==> config.mk <==
export PLATFORM = ihp-sg13g2
export DESIGN_NAME = poly_eval_arbiter_flat
export DESIGN_NICKNAME = d
export VERILOG_FILES = /design/src/rtl/poly_eval_arbiter_pkg.sv /design/src/rtl/poly_eval_arbiter_if.sv /design/src/rtl/poly_eval_arbiter_datapath.sv /design/src/rtl/poly_eval_arbiter.sv /design/src/flat_wrapper.sv
export SDC_FILE = /design/constraint.sdc
export NUM_CORES = 1
export LEC_CHECK = 0
export BUFFER_PORTS_ARGS = -buffer_cell sg13g2_buf_4
export CAP_MARGIN = 20
export CORE_MARGIN = 25
export CORE_UTILIZATION = 48
export DETAILED_ROUTE_END_ITERATION = 16
export PLACE_DENSITY = 0.7
export SETUP_SLACK_MARGIN = 0.3
export SYNTH_ARGS = -nofsm -noshare
export SYNTH_HDL_FRONTEND = slang
export SYNTH_SLANG_ARGS = --single-unit
==> constraint.sdc <==
create_clock -name clk -period 4.3 [get_ports clk]
set_input_delay 0.86 -clock clk [delete_from_list [all_inputs] [get_ports clk]]
set_output_delay 0.86 -clock clk [all_outputs]
set_load 0.01 [all_outputs]
==> src/rtl/poly_eval_arbiter_pkg.sv <==
// Shared types and constants for the two-requester quadratic evaluator.
// Holds the FSM state encoding, the ALU op codes, the operand select codes and the default width.
package poly_eval_arbiter_pkg;

  localparam int POLY_W = 8;

  localparam logic [2:0] ST_IDLE = 3'd0;
  localparam logic [2:0] ST_MUL0 = 3'd1;
  localparam logic [2:0] ST_ADD0 = 3'd2;
  localparam logic [2:0] ST_MUL1 = 3'd3;
  localparam logic [2:0] ST_ADD1 = 3'd4;
  localparam logic [2:0] ST_RESP = 3'd5;

  typedef enum logic [2:0] {
    S_IDLE = ST_IDLE,
    S_MUL0 = ST_MUL0,
    S_ADD0 = ST_ADD0,
    S_MUL1 = ST_MUL1,
    S_ADD1 = ST_ADD1,
    S_RESP = ST_RESP
  } state_t;

  typedef enum logic {
    OP_ADD = 1'b0,
    OP_MUL = 1'b1
  } alu_op_t;

  // Operand register indices, also used as the right-hand ALU source select.
  localparam logic [1:0] SRC_A = 2'd0;
  localparam logic [1:0] SRC_B = 2'd1;
  localparam logic [1:0] SRC_C = 2'd2;
  localparam logic [1:0] SRC_X = 2'd3;

endpackage

==> src/rtl/poly_eval_arbiter_if.sv <==
// Request/response bundle between the requesters/consumer (master) and the evaluator (slave).
interface poly_eval_arbiter_if
  import poly_eval_arbiter_pkg::*;
#(
  parameter int W = POLY_W
);
  logic [1:0]   req_valid;
  logic [1:0]   req_ready;
  logic [W-1:0] req0_a, req0_b, req0_c, req0_x;
  logic [W-1:0] req1_a, req1_b, req1_c, req1_x;
  logic         rsp_valid;
  logic         rsp_ready;
  logic         rsp_id;
  logic [W-1:0] rsp_data;
  logic         busy;

  modport master (
    output req_valid, req0_a, req0_b, req0_c, req0_x,
           req1_a, req1_b, req1_c, req1_x, rsp_ready,
    input  req_ready, rsp_valid, rsp_id, rsp_data, busy
  );

  modport slave (
    input  req_valid, req0_a, req0_b, req0_c, req0_x,
           req1_a, req1_b, req1_c, req1_x, rsp_ready,
    output req_ready, rsp_valid, rsp_id, rsp_data, busy
  );
endinterface

==> src/rtl/poly_eval_arbiter_datapath.sv <==
// Operand registers, accumulator and one-operator ALU used for the Horner steps.
// Each step truncates to W bits, so the final value is exact modulo 2^W.
module horner_datapath
  import poly_eval_arbiter_pkg::*;
#(
  parameter int W = POLY_W
) (
  input  logic               clk,
  input  logic               resetn,
  input  logic               ld_ops,
  input  logic [3:0][W-1:0]  in_ops,
  input  logic [1:0]         src_sel,
  input  alu_op_t            op,
  input  logic               ld_acc,
  input  logic               ld_first,
  output logic [W-1:0]       acc
);
  logic [3:0][W-1:0] ops;
  logic [W-1:0]      acc_reg;
  logic [W-1:0]      acc_next;
  logic [W-1:0]      lhs;
  logic [W-1:0]      rhs;

  generate
    for (genvar gi = 0; gi < 4; gi++) begin : g_ops
      logic [W-1:0] q_reg;
      always_ff @(posedge clk) begin
        if (!resetn) begin
          q_reg <= '0;
        end else if (ld_ops) begin
          q_reg <= in_ops[gi];
        end
      end
      assign ops[gi] = q_reg;
    end
  endgenerate

  // The first multiply starts from operand a rather than the accumulator.
  assign lhs      = ld_first ? ops[SRC_A] : acc_reg;
  assign rhs      = ops[src_sel];
  assign acc_next = (op == OP_MUL) ? lhs * rhs : lhs + rhs;

  always_ff @(posedge clk) begin
    if (!resetn) begin
      acc_reg <= '0;
    end else if (ld_acc) begin
      acc_reg <= acc_next;
    end
  end

  assign acc = acc_reg;

endmodule

==> src/rtl/poly_eval_arbiter.sv <==
// Round-robin front end and step sequencer for y = A*x^2 + B*x + C on one shared ALU.
// Accepts one request in IDLE, runs four Horner steps, then holds the result until taken.
module poly_eval_arbiter
  import poly_eval_arbiter_pkg::*;
#(
  parameter int W = POLY_W
) (
  input  logic               clk,
  input  logic               resetn,
  poly_eval_arbiter_if.slave bus
);
  state_t            state_reg;
  logic              last_grant_reg;
  logic              id_reg;
  logic              rsp_valid_reg;
  logic              busy_reg;
  logic              grant;
  logic              accept;
  logic              ld_acc;
  logic              ld_first;
  logic [1:0]        src_sel;
  alu_op_t           op;
  logic [3:0][W-1:0] req_ops;
  logic [W-1:0]      acc;

  // A lone requester always wins; a tie goes to whoever did not win last.
  always_comb begin
    grant = bus.req_valid[1];
    if (&bus.req_valid) begin
      grant = ~last_grant_reg;
    end
  end

  assign accept = (state_reg == S_IDLE) && (|bus.req_valid);

  generate
    for (genvar gi = 0; gi < 2; gi++) begin : g_ready
      assign bus.req_ready[gi] = accept && (grant == 1'(gi));
    end
  endgenerate

  assign req_ops[SRC_A] = grant ? bus.req1_a : bus.req0_a;
  assign req_ops[SRC_B] = grant ? bus.req1_b : bus.req0_b;
  assign req_ops[SRC_C] = grant ? bus.req1_c : bus.req0_c;
  assign req_ops[SRC_X] = grant ? bus.req1_x : bus.req0_x;

  always_comb begin
    ld_acc   = 1'b0;
    ld_first = 1'b0;
    src_sel  = SRC_X;
    op       = OP_ADD;
    case (state_reg)
      S_MUL0: begin ld_acc = 1'b1; ld_first = 1'b1; op = OP_MUL; end
      S_ADD0: begin ld_acc = 1'b1; src_sel = SRC_B; end
      S_MUL1: begin ld_acc = 1'b1; op = OP_MUL; end
      S_ADD1: begin ld_acc = 1'b1; src_sel = SRC_C; end
      default: ;
    endcase
  end

  always_ff @(posedge clk) begin
    if (!resetn) begin
      state_reg      <= S_IDLE;
      last_grant_reg <= 1'b1;
      id_reg         <= 1'b0;
      rsp_valid_reg  <= 1'b0;
      busy_reg       <= 1'b0;
    end else begin
      case (state_reg)
        S_IDLE: begin
          if (accept) begin
            state_reg      <= S_MUL0;
            id_reg         <= grant;
            last_grant_reg <= grant;
            busy_reg       <= 1'b1;
          end
        end
        S_MUL0: state_reg <= S_ADD0;
        S_ADD0: state_reg <= S_MUL1;
        S_MUL1: state_reg <= S_ADD1;
        S_ADD1: begin
          state_reg     <= S_RESP;
          rsp_valid_reg <= 1'b1;
        end
        S_RESP: begin
          if (bus.rsp_ready) begin
            state_reg     <= S_IDLE;
            rsp_valid_reg <= 1'b0;
            busy_reg      <= 1'b0;
          end
        end
        default: begin
          state_reg     <= S_IDLE;
          rsp_valid_reg <= 1'b0;
          busy_reg      <= 1'b0;
        end
      endcase
    end
  end

  horner_datapath #(.W(W)) u_datapath (
    .clk      (clk),
    .resetn   (resetn),
    .ld_ops   (accept),
    .in_ops   (req_ops),
    .src_sel  (src_sel),
    .op       (op),
    .ld_acc   (ld_acc),
    .ld_first (ld_first),
    .acc      (acc)
  );

  assign bus.rsp_valid = rsp_valid_reg;
  assign bus.rsp_id    = id_reg;
  assign bus.rsp_data  = acc;
  assign bus.busy      = busy_reg;

endmodule

==> src/flat_wrapper.sv <==
// flat-port wrapper written by rule: the top's interface ports become plain ports
module poly_eval_arbiter_flat import poly_eval_arbiter_pkg::*;
#(
  parameter int W = POLY_W
)
  (clk, resetn, bus_req_valid, bus_req0_a, bus_req0_b, bus_req0_c, bus_req0_x, bus_req1_a, bus_req1_b, bus_req1_c, bus_req1_x, bus_rsp_ready, bus_req_ready, bus_rsp_valid, bus_rsp_id, bus_rsp_data, bus_busy);
  poly_eval_arbiter_if #(.W(W)) bus_i ();
  input  logic clk;
  input  logic resetn;
  input wire logic [$bits(bus_i.req_valid)-1:0] bus_req_valid;
  input wire logic [$bits(bus_i.req0_a)-1:0] bus_req0_a;
  input wire logic [$bits(bus_i.req0_b)-1:0] bus_req0_b;
  input wire logic [$bits(bus_i.req0_c)-1:0] bus_req0_c;
  input wire logic [$bits(bus_i.req0_x)-1:0] bus_req0_x;
  input wire logic [$bits(bus_i.req1_a)-1:0] bus_req1_a;
  input wire logic [$bits(bus_i.req1_b)-1:0] bus_req1_b;
  input wire logic [$bits(bus_i.req1_c)-1:0] bus_req1_c;
  input wire logic [$bits(bus_i.req1_x)-1:0] bus_req1_x;
  input wire logic [$bits(bus_i.rsp_ready)-1:0] bus_rsp_ready;
  output wire logic [$bits(bus_i.req_ready)-1:0] bus_req_ready;
  output wire logic [$bits(bus_i.rsp_valid)-1:0] bus_rsp_valid;
  output wire logic [$bits(bus_i.rsp_id)-1:0] bus_rsp_id;
  output wire logic [$bits(bus_i.rsp_data)-1:0] bus_rsp_data;
  output wire logic [$bits(bus_i.busy)-1:0] bus_busy;
  assign bus_i.req_valid = bus_req_valid;
  assign bus_i.req0_a = bus_req0_a;
  assign bus_i.req0_b = bus_req0_b;
  assign bus_i.req0_c = bus_req0_c;
  assign bus_i.req0_x = bus_req0_x;
  assign bus_i.req1_a = bus_req1_a;
  assign bus_i.req1_b = bus_req1_b;
  assign bus_i.req1_c = bus_req1_c;
  assign bus_i.req1_x = bus_req1_x;
  assign bus_i.rsp_ready = bus_rsp_ready;
  assign bus_req_ready = bus_i.req_ready;
  assign bus_rsp_valid = bus_i.rsp_valid;
  assign bus_rsp_id = bus_i.rsp_id;
  assign bus_rsp_data = bus_i.rsp_data;
  assign bus_busy = bus_i.busy;
  poly_eval_arbiter #(.W(W)) u_core (.clk(clk), .resetn(resetn), .bus(bus_i));
endmodule
# After elaboration in Yosys (flattened, before gate mapping)
# Index checks and enable logic that the tools add are counted.
[totals] word_cells=57 out_inout_bits=13 in_bits=69 reg_bits=47
[classes] reduce_logical=13 mul=1 bitwise_logic=4 order_cmp=1 mux=20 n_addsub=1 n_eq_ne=7
[ops] operator="8-bit 2-to-1 mux" n=7
[ops] operator="3-bit case mux with 6 select lines" n=1
[ops] operator="8-bit binary-select mux with 2-bit select" n=1
[ops] operator="8-bit adder" n=1
[ops] operator="8-bit by 8-bit multiplier with 8-bit output" n=1
[ops] operator="2-bit AND reduction" n=4
[ops] operator="4-bit OR reduction" n=2
[ops] operator="3-bit by 2-bit equality test with 1-bit output (second input constant)" n=2
[ops] operator="3-bit equality test (second input constant)" n=2
[ops] operator="1-bit 2-to-1 mux" n=6
[ops] operator="3-bit 2-to-1 mux" n=2
[ops] operator="1-bit case mux with 3 select lines" n=2
[ops] operator="1-bit NOT" n=4
[ops] operator="2-bit case mux with 2 select lines" n=1
[ops] operator="2-bit OR reduction" n=2
[ops] operator="3-bit by 1-bit equality test with 1-bit output (second input constant)" n=1
[ops] operator="1-bit logical AND" n=3
[ops] operator="3-bit logical NOT" n=1
[ops] operator="2-bit by 3-bit < comparator with 1-bit output (second input constant)" n=1
[ops] operator="3-bit AND reduction" n=1
[ops] operator="2-bit by 1-bit != test with 1-bit output (second input constant)" n=1
[ops] operator="2-bit != test (second input constant)" n=1

# Depth between registers and ports, before layout
# Gate-level depths: netlist of the first run.
[logic_depth] depth_word=6 ltp_mapped=16 depth_no_buf=12

# Modules after synthesis
# A second synthesis of the first run with hierarchy kept.
[unflattened] cells_unflattened=513 hier_area_um2=7567.5
[by_module_without_submodules] mod="horner_datapath" seq_area_each_um2=1959.6 area_per_inst_um2=6061.6 n_inst=1 cells_per_inst=431
[by_module_without_submodules] mod="poly_eval_arbiter" seq_area_each_um2=342.9 area_per_inst_um2=1505.9 n_inst=1 cells_per_inst=82

# Worst setup path before layout of the first run
# OpenSTA, ideal clock, no wires.
[synth_path] path_type="in2out" startpoint="input port bus_req_valid[0]" endpoint="output port bus_req_ready[0]" t_arrival_ns=1.411 slack_ns=2.029 required_time_ns=3.440 path_buffers=2 path_stages=5 cell_sequence="nor2_1 nand2b_1 buf_1 buf_1 nor2_1"
[synth_via] elab_chain_len=4 word_cells_on_any_way=6 classes_between="mux: 1; bitwise: 1; reduce/logical: 4"
[synth_lines] item="start, declared" line="flat_wrapper.sv:10" text="input wire logic [$bits(bus_i.req_valid)-1:0] bus_req_valid;"
[synth_lines] item="2-bit AND reduction" line="poly_eval_arbiter.sv:29" text="if (&bus.req_valid) begin"
[synth_lines] item="1-bit 2-to-1 mux" line="poly_eval_arbiter.sv:29"
[synth_lines] item="1-bit NOT" line="poly_eval_arbiter.sv:38" text="assign bus.req_ready[gi] = accept && (grant == 1'(gi));"
[synth_lines] item="1-bit logical AND (*)" line="poly_eval_arbiter.sv:38"
[synth_lines] item="end, declared" line="flat_wrapper.sv:20" text="output wire logic [$bits(bus_i.req_ready)-1:0] bus_req_ready;"
# Every way passes the cells marked *; elsewhere a longest branch is shown, timed or not.

# Worst setup path in the final report of the first run
[layout_path] startpoint="register u_core.state_reg[1]" endpoint="register u_core.u_datapath.acc_reg[7] (netlist: u_core.u_datapath.acc[7])"
[layout_via] elab_chain_len=6 word_cells_on_any_way=16 classes_between="add/sub: 1; mul: 1; eq/ne: 4; mux: 8; reduce/logical: 2"
[layout_lines] item="start, declared" line="poly_eval_arbiter.sv:12" text="state_t state_reg;"
[layout_lines] item="start signal, assigned" line="poly_eval_arbiter.sv:63" text="state_reg <= S_IDLE;"
[layout_lines] item="start signal, assigned" line="poly_eval_arbiter.sv:72" text="state_reg <= S_MUL0;"
[layout_lines] item="start signal, assigned" line="poly_eval_arbiter.sv:78" text="S_MUL0: state_reg <= S_ADD0;"
[layout_lines] item="3-bit equality test or 3-bit by 2-bit equality test with 1-bit output (tied branches)" line="poly_eval_arbiter.sv:52" text="case (state_reg)"
[layout_lines] item="2-bit case mux with 2 select lines" line="poly_eval_arbiter.sv:52"
[layout_lines] item="8-bit binary-select mux with 2-bit select" line="poly_eval_arbiter_datapath.sv:40" text="assign rhs = ops[src_sel];"
[layout_lines] item="8-bit 2-to-1 mux (implied by the code)" line="poly_eval_arbiter_datapath.sv:40"
[layout_lines] item="8-bit by 8-bit multiplier with 8-bit output or 8-bit adder (tied branches)" line="poly_eval_arbiter_datapath.sv:41" text="assign acc_next = (op == OP_MUL) ? lhs * rhs : lhs + rhs;"
[layout_lines] item="8-bit 2-to-1 mux" line="poly_eval_arbiter_datapath.sv:41"
[layout_lines] item="end signal, assigned" line="poly_eval_arbiter_datapath.sv:47" text="acc_reg <= acc_next;"
[layout_lines] item="end, declared" line="poly_eval_arbiter_datapath.sv:19" text="logic [W-1:0] acc_reg;"
# Several ways; a longest one is shown, not always the timed one. The select of a mux whose other input is x is not followed.
# A chain may end at the register's enable or synchronous reset.

==> results of run 1 <==
[worst max-delay path by stage]
stage | from | endpoint | slack [ns]
2_1_floorplan | bus_req_valid[0] | bus_req_ready[0] | 2.03
3_3_place_gp | u_core.state_reg[2]$_SDFFE_PN0P_ | u_core.u_datapath.acc[7]$_SDFFE_PN0P_ | 1.62
3_5_place_dp | u_core.state_reg[1]$_SDFFE_PN0P_ | u_core.u_datapath.acc[7]$_SDFFE_PN0P_ | 1.54
4_1_cts | u_core.state_reg[2]$_SDFFE_PN0P_ | u_core.u_datapath.acc[7]$_SDFFE_PN0P_ | 1.52
5_1_grt | u_core.state_reg[2]$_SDFFE_PN0P_ | u_core.u_datapath.acc[7]$_SDFFE_PN0P_ | 1.25
6_report | u_core.state_reg[1]$_SDFFE_PN0P_ | u_core.u_datapath.acc[7]$_SDFFE_PN0P_ | 1.45
[worst max-delay path, stage by stage (launching register included)]
cell and delay [ns]:
dfrbpq_1 0.24, buf_1 0.16, nor2_2 0.11, buf_1 0.17, nand3_1 0.29, a22oi_1 0.37
o21ai_1 0.20, and3_1 0.14, or2_2 0.15, xor2_1 0.15, xor2_1 0.20, nand4_1 0.22
a21oi_2 0.11, xnor2_1 0.09, a221oi_1 0.12
[layer usage]
layer	global-route usage (%)	vias up
Metal3	12.0	166
Metal1	-	2295
Metal5	0	-
Metal2	20.0	1941
Metal4	0.172	4
[power by group through the flow]
stage	clock network (uW)	logic, uW	registers [uW]
floorplan	0	382	708
global placement	0	518	723
detailed placement	0	528	723
CTS	182	531	715
global route	197	588	720
finish	176	534	714
[metrics by stage]
stage               total power, uW  hold slack [ns]  util [%]  cells
finish                         1420            0.319      58.9    720
global placement               1240            0.292      58.1    710
detailed placement             1250            0.307      58.1    710
floorplan                      1090            0.274         -    637
global route                   1510            0.334      58.9    720
CTS                            1430            0.322      58.9    720
[placed cells by master (no fill, tap or decap), types with 2 or more instances in the layout]
cell type and n:
and3_1 2, or3_1 3, dfrbpq_1 47, a22oi_1 32, nor4_2 2, tiehi 47, and2_1 8, mux2_1 34
nor2b_1 10, nand4_1 6, a21oi_1 26, nand2b_1 9, nor3_1 43, a221oi_1 8, nand2_1 55, o21ai_1 42
a21o_1 14, buf_1 41, inv_1 9, or2_1 10, nor2_1 91, xnor2_1 38, buf_4 90, nand3_1 17
nor4_1 2, and4_1 2, nand3b_1 15, xor2_1 13
[cell usage after synthesis, types with 10 or more instances]
library cell and n:
nor2_1 91, nand2_1 55, dfrbpq_1 47, nor3_1 43
o21ai_1 42, buf_1 41, xnor2_1 38, mux2_1 34
a22oi_1 32, a21oi_1 26, nand3_1 17, nand3b_1 15
a21o_1 14, xor2_1 13, nor2b_1 10, or2_1 10
[area by class of cell]
class,instances,share of cell area (%)
clock buffers,9,1.40
inverters,8,0.468
repair buffers,122,15.8
tie cells,47,3.66
flip-flops and latches,47,24.7
clock inverters,1,0.0584
multi-input cells,486,53.9
[cells by family after synthesis]
group | Yosys count | share of synthesized area (%)
other | 1 | 0.0933
buffers and inverters | 57 | 5.85
multiplexers | 34 | 7.93
XOR/XNOR | 51 | 9.51
flip-flops | 47 | 29.6
AND/OR/NAND/NOR | 278 | 30.7
AO/OA/AOI/OAI | 123 | 16.4
==> impl_metrics.py, run 1 <==
metrics = {
    "run_status": {
        "status": "complete, no violations",
    },
    "cells_and_area": {
        "design_area_um2": 9310,
        "regArea_um2": 2300,
        "fill_cells": 896,
        "nets": 790,
        "antenna_cells": 0,
        "largest_reg_flops": 32,
        "multi_input_area_um2": 5020,
        "drive_gt1_share_pct": 13.3,
        "area_delta_synth_final_pct": 19.7,
    },
    "cts": {
        "clock_sinks": 47,
        "tritoncts": "built",
        "insertion_delay_ns": 0.23,
        "cts_resized": 0,
        "htree_levels": 3,
        "cts_setup_buffers": 0,
        "path_clk_slew_ns": 0.05,
        "clk_path_buf_depth": 2,
        "cts_root_buffer": "buf_4",
        "numCtsBuffers": 9,
        "cts_hold_buf": 0,
    },
    "detailed_routing": {
        "drt_pass1_iterations": 5,
        "routed_wl_um": 18400,
        "top_layer": "Metal5",
        "wire_per_inst_um": 25.6,
        "metal4RoutedLength_um": 893,
        "via_count": 4406,
        "drt.antenna.violating_nets": 0,
        "drc": 0,
        "initialDrtViolationCount": 360,
        "viasPerCell": 6.12,
        "metal2_length_um": 9670,
        "wl_metal3_um": 7850,
    },
    "synth": {
        "synth_area_leader_cell": "dfrbpq_1",
        "synth_area_um2": 7780,
        "synth_area_per_cell_um2": 13.2,
        "synth_seq_cells": 47,
        "yosys_warnings": 1,
        "synth_cell_types": 34,
        "synthTopCellsByArea": "dfrbpq_1 30%, nor2_1 8.5%, mux2_1 7.9%",
        "synth_top_area_share_pct": 29.6,
        "synth_ff_type": "dfrbpq_1",
        "syn-instance-count": 591,
        "seq_area_frac_synth_pct": 29.6,
    },
    "grt": {
        "grt_pass1_vias": 4325,
        "grt_max_degree": 9,
        "grt_pass1_wl_um": 28300,
        "antenna_found_initial": 0,
        "track_usage_pct": 7.82,
        "globalRouteOverflowTotal": 0,
    },
    "setup_path": {
        "reg2regPathDepth": 14,
        "crit_type": "reg -> reg",
        "arrival_ns": 2.95,
        "worstReg2RegEnd": "u_core.u_datapath.acc[7]$_SDFFE_PN0P_",
        "crit_path_end_kind": "flip-flop",
        "r2r_slack_ns": 1.45,
        "r2r-start": "u_core.state_reg[1]$_SDFFE_PN0P_",
        "critPathLaunchType": "flip-flop",
        "cp_data_required_time_ns": 4.39,
        "path_max_fanout": 8,
    },
    "power": {
        "p_sw_uw": 434,
        "seq_power_share_pct": 50.1,
        "powerDensity_nw_per_um2": 153,
        "intPower_uw": 989,
        "clkPwrFrac_pct": 12.4,
        "p_leak_uw": 0.449,
        "comb_power_share_pct": 37.5,
        "vdd_drop_max_v": 0.00397,
        "p_sw_share_pct": 30.5,
    },
    "timing": {
        "setup_ws_ns": 1.45,
        "tightest_slew_ns": 0.459,
        "fin_crit_ns": 2.85,
        "clock_skew_ns": 0.00975,
        "relSlewSlack_pct": 81.7,
        "max_freq_ghz": 0.350,
        "drv_fanout": 0,
        "setup_viol": 0,
        "grt_setup_unrepaired": "no",
        "final_max_slew_viol_count": 0,
        "timing.final.crit_share_pct": 66.4,
        "fin_setup_tns_ns": 0,
        "hold_violations": 0,
    },
    "floorplan": {
        "fp.coreArea_um2": 15800,
        "die_w_um": 177,
        "nWellTaps": 0,
        "die_y_um": 177,
        "initial_core_util_pct": 49.2,
        "dieArea_um2": 31400,
        "rows": 33,
        "io_pins": 82,
    },
    "worst_hold_path": {
        "hold_path_class": "reg -> reg",
        "whs_path_depth": 1,
        "hold_path_startpoint": "u_core.state_reg[2]$_SDFFE_PN0P_",
        "hold_end": "u_core.state_reg[1]$_SDFFE_PN0P_",
    },
    "run": {
        "max_cap_violations": 0,
    },
    "placement": {
        "routabilityCongestion": 0.539,
        "detailedPlace.worstSlack_ns": 1.54,
        "placed_area_um2": 9180,
        "dp_hpwl_um": 15400,
        "portBuffers": 81,
    },
}
No activity file was read; power rests on OpenSTA's default activity.
==> run 2: changes to the inputs <==
--- a/config.mk
+++ b/config.mk
@@ -10,7 +10,7 @@
 export CORE_MARGIN = 25
 export CORE_UTILIZATION = 48
 export DETAILED_ROUTE_END_ITERATION = 16
-export PLACE_DENSITY = 0.7
+export PLACE_DENSITY = 0.72
 export SETUP_SLACK_MARGIN = 0.3
 export SYNTH_ARGS = -nofsm -noshare
 export SYNTH_HDL_FRONTEND = slang
==> constraint.sdc (replaced) <==
create_clock -name clk -period 2.55 [get_ports clk]
set_input_delay 0.51 -clock clk [delete_from_list [all_inputs] [get_ports clk]]
set_output_delay 0.51 -clock clk [all_outputs]
set_load 0.01 [all_outputs]
==> run 2 against run 1 <==
Net effect: clock-buffer cell count unchanged; sequential power is 68% higher; clock power increased by 65%; non-clock buffer count is 100 higher; sequential share of layout area decreased by 2.2 points; combinational power up 93%; final area increased by 10%; total power up 77%; fmax increased by 17%; via count grew 11%; highest routed layer is now Metal4.
==> impl_metrics.py, run 2 (synthesis gave the netlist of run 1 again) <==
metrics = {
    "run_status": {
        "status": "complete, no violations",
    },
    "cells_and_area": {
        "antenna_cells": 0,
        "fin_util_pct": 64.9,
        "largest_reg_flops": 32,
        "nets": 890,
        "regArea_um2": 2310,
        "fill_cells": 842,
        "design_area_um2": 10300,
        "drive_gt1_share_pct": 16.7,
        "layout_commonest_cell": "buf_1",
        "multi_input_area_um2": 5070,
        "most-common-layout-cells": "116 x buf_1, 95 x buf_4, 91 x nor2_1",
        "area_delta_synth_final_pct": 31.8,
        "fin_cells": 820,
    },
    "run": {
        "max_cap_violations": 0,
    },
    "detailed_routing": {
        "routed_wl_um": 20000,
        "wire_per_inst_um": 24.3,
        "initialDrtViolationCount": 406,
        "viasPerCell": 5.97,
        "drt_pass1_iterations": 4,
        "via_count": 4897,
        "drc": 0,
        "drt.antenna.violating_nets": 0,
    },
    "setup_path": {
        "cp_data_required_time_ns": 2.64,
        "r2r_slack_ns": 0.11,
        "crit_path_end": "u_core.u_datapath.acc[7]$_SDFFE_PN0P_",
        "crit_path_end_kind": "flip-flop",
        "r2r-start": "u_core.state_reg[2]$_SDFFE_PN0P_",
        "path_max_fanout": 5,
        "reg2regPathDepth": 16,
        "startpoint": "u_core.state_reg[2]$_SDFFE_PN0P_",
        "arrival_ns": 2.53,
        "worstReg2RegEnd": "u_core.u_datapath.acc[7]$_SDFFE_PN0P_",
        "critPathLaunchType": "flip-flop",
        "crit_type": "reg -> reg",
    },
    "floorplan": {
        "nWellTaps": 0,
        "fp.coreArea_um2": 15800,
        "initial_core_util_pct": 49.2,
        "dieArea_um2": 31400,
        "rows": 33,
        "die_w_um": 177,
        "die_y_um": 177,
        "io_pins": 82,
    },
    "grt": {
        "grt_use_metal2_pct": 22.5,
        "grt_max_degree": 9,
        "track_usage_pct": 8.46,
        "antenna_found_initial": 0,
        "grtUsagemetal4_pct": 0.286,
        "grt_pass1_vias": 4763,
        "grt.busiest_layer": "Metal2",
        "use_metal3_pct": 12.2,
        "globalRouteOverflowTotal": 0,
        "grt_pass1_wl_um": 30800,
    },
    "cts": {
        "path_clk_slew_ns": 0.05,
        "clock_sinks": 47,
        "numCtsBuffers": 9,
        "htree_levels": 3,
        "insertion_delay_ns": 0.23,
        "tritoncts": "built",
        "cts_root_buffer": "buf_4",
        "clk_path_buf_depth": 2,
    },
    "timing": {
        "setup_viol": 0,
        "relSlewSlack_pct": 87.8,
        "setup_ws_ns": 0.114,
        "grt_setup_unrepaired": "yes",
        "drv_fanout": 0,
        "timing.final.crit_share_pct": 95.5,
        "fin_crit_ns": 2.44,
        "hold_violations": 0,
        "hold_ws_ns": 0.308,
        "tightest_slew_ns": 0.306,
        "max_freq_ghz": 0.411,
        "clock_skew_ns": 0.00914,
        "final_max_slew_viol_count": 0,
    },
    "placement": {
        "portBuffers": 81,
        "place_inst": 734,
        "detailedPlace.worstSlack_ns": -0.0412,
        "dp_hpwl_um": 15700,
        "placed_area_um2": 9360,
        "routabilityCongestion": 0.522,
    },
    "power": {
        "powerDensity_nw_per_um2": 246,
        "p_leak_uw": 0.404,
        "vdd_drop_max_v": 0.00700,
    },
    "worst_hold_path": {
        "hold_path_class": "reg -> reg",
    },
}
[run 2: cell count changes in the layout (fill, tap and decap cells not counted), sizes merged]
cell and delta:
buf +100
[run 2: per-layer routing]
metal / vias to the layer above / wire [um] / part of all wire, %
Metal1: 2498 / - / -
Metal2: 2167 / 10600 / 53
Metal3: 232 / 8010 / 40
Metal4: 0 / 1350 / 6.8
Metal5: - / 0 / 0
[run 2: report_power, final]
| part | internal [uW] | switching, uW |
|---|---|---|
| registers | 1150 | 58.5 |
| clock network | 131 | 160 |
| logic | 477 | 554 |
[run 2: cell type report]
class / count / area share (%)
multi-input cells: 486 / 49.4
flip-flops and latches: 47 / 22.5
inverters: 8 / 0.442
tie cells: 47 / 3.33
repair buffers: 222 / 23.0
clock inverters: 1 / 0.0531
clock buffers: 9 / 1.27
[run 2: metrics by stage]
stage	TNS, ns	total power, uW
floorplan	0	1840
global placement	0	2100
detailed placement	-0.0412	2130
CTS	0	2480
global route	-0.0448	2680
finish	0	2530
[run 2: worst min-delay path by stage]
stage                                                startpoint                                          endpoint  slack (ns)  depth (start not counted)
5_1_grt        u_core.u_datapath.g_ops[0].q_reg[3]$_SDFFE_PN0P_  u_core.u_datapath.g_ops[0].q_reg[3]$_SDFFE_PN0P_        0.33                          2
2_1_floorplan  u_core.u_datapath.g_ops[3].q_reg[3]$_SDFFE_PN0P_  u_core.u_datapath.g_ops[3].q_reg[3]$_SDFFE_PN0P_        0.27                          2
3_5_place_dp   u_core.u_datapath.g_ops[3].q_reg[3]$_SDFFE_PN0P_  u_core.u_datapath.g_ops[3].q_reg[3]$_SDFFE_PN0P_        0.30                          2
3_3_place_gp   u_core.u_datapath.g_ops[3].q_reg[3]$_SDFFE_PN0P_  u_core.u_datapath.g_ops[3].q_reg[3]$_SDFFE_PN0P_        0.30                          2
6_report       u_core.u_datapath.g_ops[3].q_reg[3]$_SDFFE_PN0P_  u_core.u_datapath.g_ops[3].q_reg[3]$_SDFFE_PN0P_        0.31                          2
4_1_cts        u_core.u_datapath.g_ops[3].q_reg[3]$_SDFFE_PN0P_  u_core.u_datapath.g_ops[3].q_reg[3]$_SDFFE_PN0P_        0.32                          2
[run 2: worst max-delay path, stage by stage, from the launching register on]
cell and delay [ns]:
dfrbpq_2 0.22, xnor2_1 0.12, buf_2 0.11, o21ai_1 0.20, a22oi_1 0.22, buf_1 0.12, o21ai_1 0.11, buf_2 0.12
a21o_1 0.14, and4_1 0.18, nor4_2 0.05, or3_1 0.17, buf_1 0.08, a22oi_1 0.13, a21oi_2 0.06, xnor2_1 0.13
a221oi_1 0.15
[run 2: repair_timing]
item,in CTS,in global routing
hold endpoints to repair,0,0
gates resized for setup,21,13
cloned,0,0
hold buffers,0,0
setup endpoints to repair,4,5
setup buffers,51,25
pin swaps,43,29
==> run 3: changes to the inputs <==
--- a/config.mk
+++ b/config.mk
@@ -8,9 +8,9 @@
 export BUFFER_PORTS_ARGS = -buffer_cell sg13g2_buf_4
 export CAP_MARGIN = 20
 export CORE_MARGIN = 25
-export CORE_UTILIZATION = 48
+export CORE_UTILIZATION = 53
 export DETAILED_ROUTE_END_ITERATION = 16
-export PLACE_DENSITY = 0.72
+export PLACE_DENSITY = 0.79
 export SETUP_SLACK_MARGIN = 0.3
 export SYNTH_ARGS = -nofsm -noshare
 export SYNTH_HDL_FRONTEND = slang
==> run 3 against run 2 <==
Net effect: sequential power hardly changed; setup slack improved by 0.041 ns; die area decreased by 6.8%; largest power group unchanged; final cell count rose by 0.12%; hold slack better by 0.0047 ns; fmax increased by 1.7%; flip-flop and latch count is the same; first-iteration DRC count increased by 16%; wire length up 1.4%.
==> impl_metrics.py, run 3 (synthesis gave the netlist of run 1 again) <==
metrics = {
    "run_status": {
        "status": "complete, no violations",
    },
    "cells_and_area": {
        "antenna_cells": 0,
        "most-common-layout-cells": "118 x buf_1, 94 x buf_4, 91 x nor2_1",
        "layout_commonest_cell": "buf_1",
        "area_delta_synth_final_pct": 31.6,
        "regArea_um2": 2310,
        "drive_gt1_share_pct": 16.0,
        "multi_input_area_um2": 5050,
        "fill_cells": 661,
        "largest_reg_flops": 32,
        "fin_cells": 821,
        "design_area_um2": 10200,
        "nets": 891,
    },
    "timing": {
        "hold_ws_ns": 0.313,
        "final_max_slew_viol_count": 0,
        "drv_fanout": 0,
        "setup_viol": 0,
        "hold_violations": 0,
        "relSlewSlack_pct": 77.7,
        "grt_setup_unrepaired": "yes",
        "clock_skew_ns": 0.00970,
        "timing.final.crit_share_pct": 93.9,
        "fin_crit_ns": 2.39,
        "max_freq_ghz": 0.418,
        "fin_setup_tns_ns": 0,
        "tightest_slew_ns": 0.558,
    },
    "power": {
        "vdd_drop_max_v": 0.00399,
        "powerDensity_nw_per_um2": 248,
        "finalPower_uw": 2540,
        "p_leak_uw": 0.311,
    },
    "placement": {
        "portBuffers": 81,
        "dp_hpwl_um": 15500,
        "routabilityCongestion": 0.557,
        "place_inst": 732,
        "placed_area_um2": 9340,
    },
    "grt": {
        "grt_pass1_wl_um": 31400,
        "grt.busiest_layer": "Metal2",
        "grt_use_metal2_pct": 25.0,
        "grtUsagemetal4_pct": 0.233,
        "track_usage_pct": 9.31,
        "use_metal3_pct": 13.4,
        "grt_max_degree": 9,
        "globalRouteOverflowTotal": 0,
        "grt_pass1_vias": 4857,
        "antenna_found_initial": 0,
    },
    "detailed_routing": {
        "via_count": 5108,
        "metal2_length_um": 10100,
        "wl_metal3_um": 8130,
        "drt.antenna.violating_nets": 0,
        "metal4RoutedLength_um": 1930,
        "routed_wl_um": 20200,
        "wire_per_inst_um": 24.6,
        "initialDrtViolationCount": 470,
        "viasPerCell": 6.22,
        "drt_pass1_iterations": 5,
        "drc": 0,
    },
    "floorplan": {
        "fp.coreArea_um2": 14100,
        "io_pins": 82,
        "nWellTaps": 0,
        "initial_core_util_pct": 55.1,
        "die_y_um": 171,
        "die_w_um": 171,
        "rows": 31,
        "dieArea_um2": 29300,
    },
    "setup_path": {
        "path_max_fanout": 7,
        "crit_type": "reg -> reg",
        "arrival_ns": 2.50,
        "critPathLaunchType": "flip-flop",
        "crit_path_end_kind": "flip-flop",
        "cp_data_required_time_ns": 2.66,
    },
    "run": {
        "max_cap_violations": 0,
    },
    "cts": {
        "htree_levels": 3,
        "tritoncts": "built",
        "clock_sinks": 47,
        "path_clk_slew_ns": 0.05,
        "numCtsBuffers": 9,
        "insertion_delay_ns": 0.23,
        "clk_path_buf_depth": 2,
        "cts_root_buffer": "buf_4",
    },
    "worst_hold_path": {
        "hold_path_class": "reg -> reg",
    },
}
run 3: cell types whose count changed in the layout (fill, tap and decap cells not counted):
cell	before	now
a21o_2	4	2
buf_1	116	118
or2_2	2	1
a21oi_1	23	26
a21o_1	10	12
a21oi_2	4	1
nand2_2	1	2
buf_4	95	94
nand2_1	54	53
or2_1	9	10
run 3: path summary, 6_finish.rpt:
kind	slack (ns)	startpoint	to	cells after the start
max	0.16	u_core.state_reg[2]$_SDFFE_PN0P_	u_core.u_datapath.acc[6]$_SDFFE_PN0P_	17
min	0.31	u_core.u_datapath.g_ops[3].q_reg[3]$_SDFFE_PN0P_	u_core.u_datapath.g_ops[3].q_reg[3]$_SDFFE_PN0P_	2
max reg2reg	0.16	u_core.state_reg[2]$_SDFFE_PN0P_	u_core.u_datapath.acc[6]$_SDFFE_PN0P_	17
min reg2reg	0.31	u_core.u_datapath.g_ops[3].q_reg[3]$_SDFFE_PN0P_	u_core.u_datapath.g_ops[3].q_reg[3]$_SDFFE_PN0P_	2
run 3: critical path, stage by stage, from the launching register on:
cell      delay [ns]
dfrbpq_2        0.22
xnor2_1         0.12
buf_8           0.10
o21ai_1         0.20
buf_2           0.16
buf_1           0.11
a22oi_1         0.11
nand2_2         0.08
xnor2_1         0.14
xor2_1          0.14
buf_1           0.10
o21ai_1         0.10
nand3_1         0.17
nand4_1         0.13
buf_1           0.09
nand2b_1        0.06
xnor2_1         0.14
o21ai_1         0.09
run 3: cell type report:
class,count,share of cell area [%]
flip-flops and latches,47,22.5
multi-input cells,486,49.3
clock inverters,1,0.0532
inverters,8,0.443
tie cells,47,3.33
repair buffers,223,23.0
clock buffers,9,1.28
run 3: metal layers:
layer	up-vias	part of all wire, %
Metal5	-	0.52
Metal1	2501	-
Metal3	336	40
Metal2	2256	50
Metal4	15	9.6
run 3: timing repair:
| action | in CTS | in global routing |
|---|---|---|
| endpoints found under the setup margin | 3 | 4 |
| gates resized for setup | 28 | 5 |
| setup buffers | 60 | 19 |
| hold buffers | 0 | 0 |
| pin swaps | 45 | 24 |
run 3: metrics by stage:
step	worst slack [ns]	util (%)
CTS	0.298	71.3
global route	0.00298	72.5
detailed placement	0.0520	66.1
floorplan	0.321	-
finish	0.155	72.5
global placement	0.108	66.1
run 3: report_power, final:
part | internal, uW | switching (uW)
combinational | 481 | 557
clock | 131 | 165
sequential | 1150 | 63.2
total | 1760 | 785
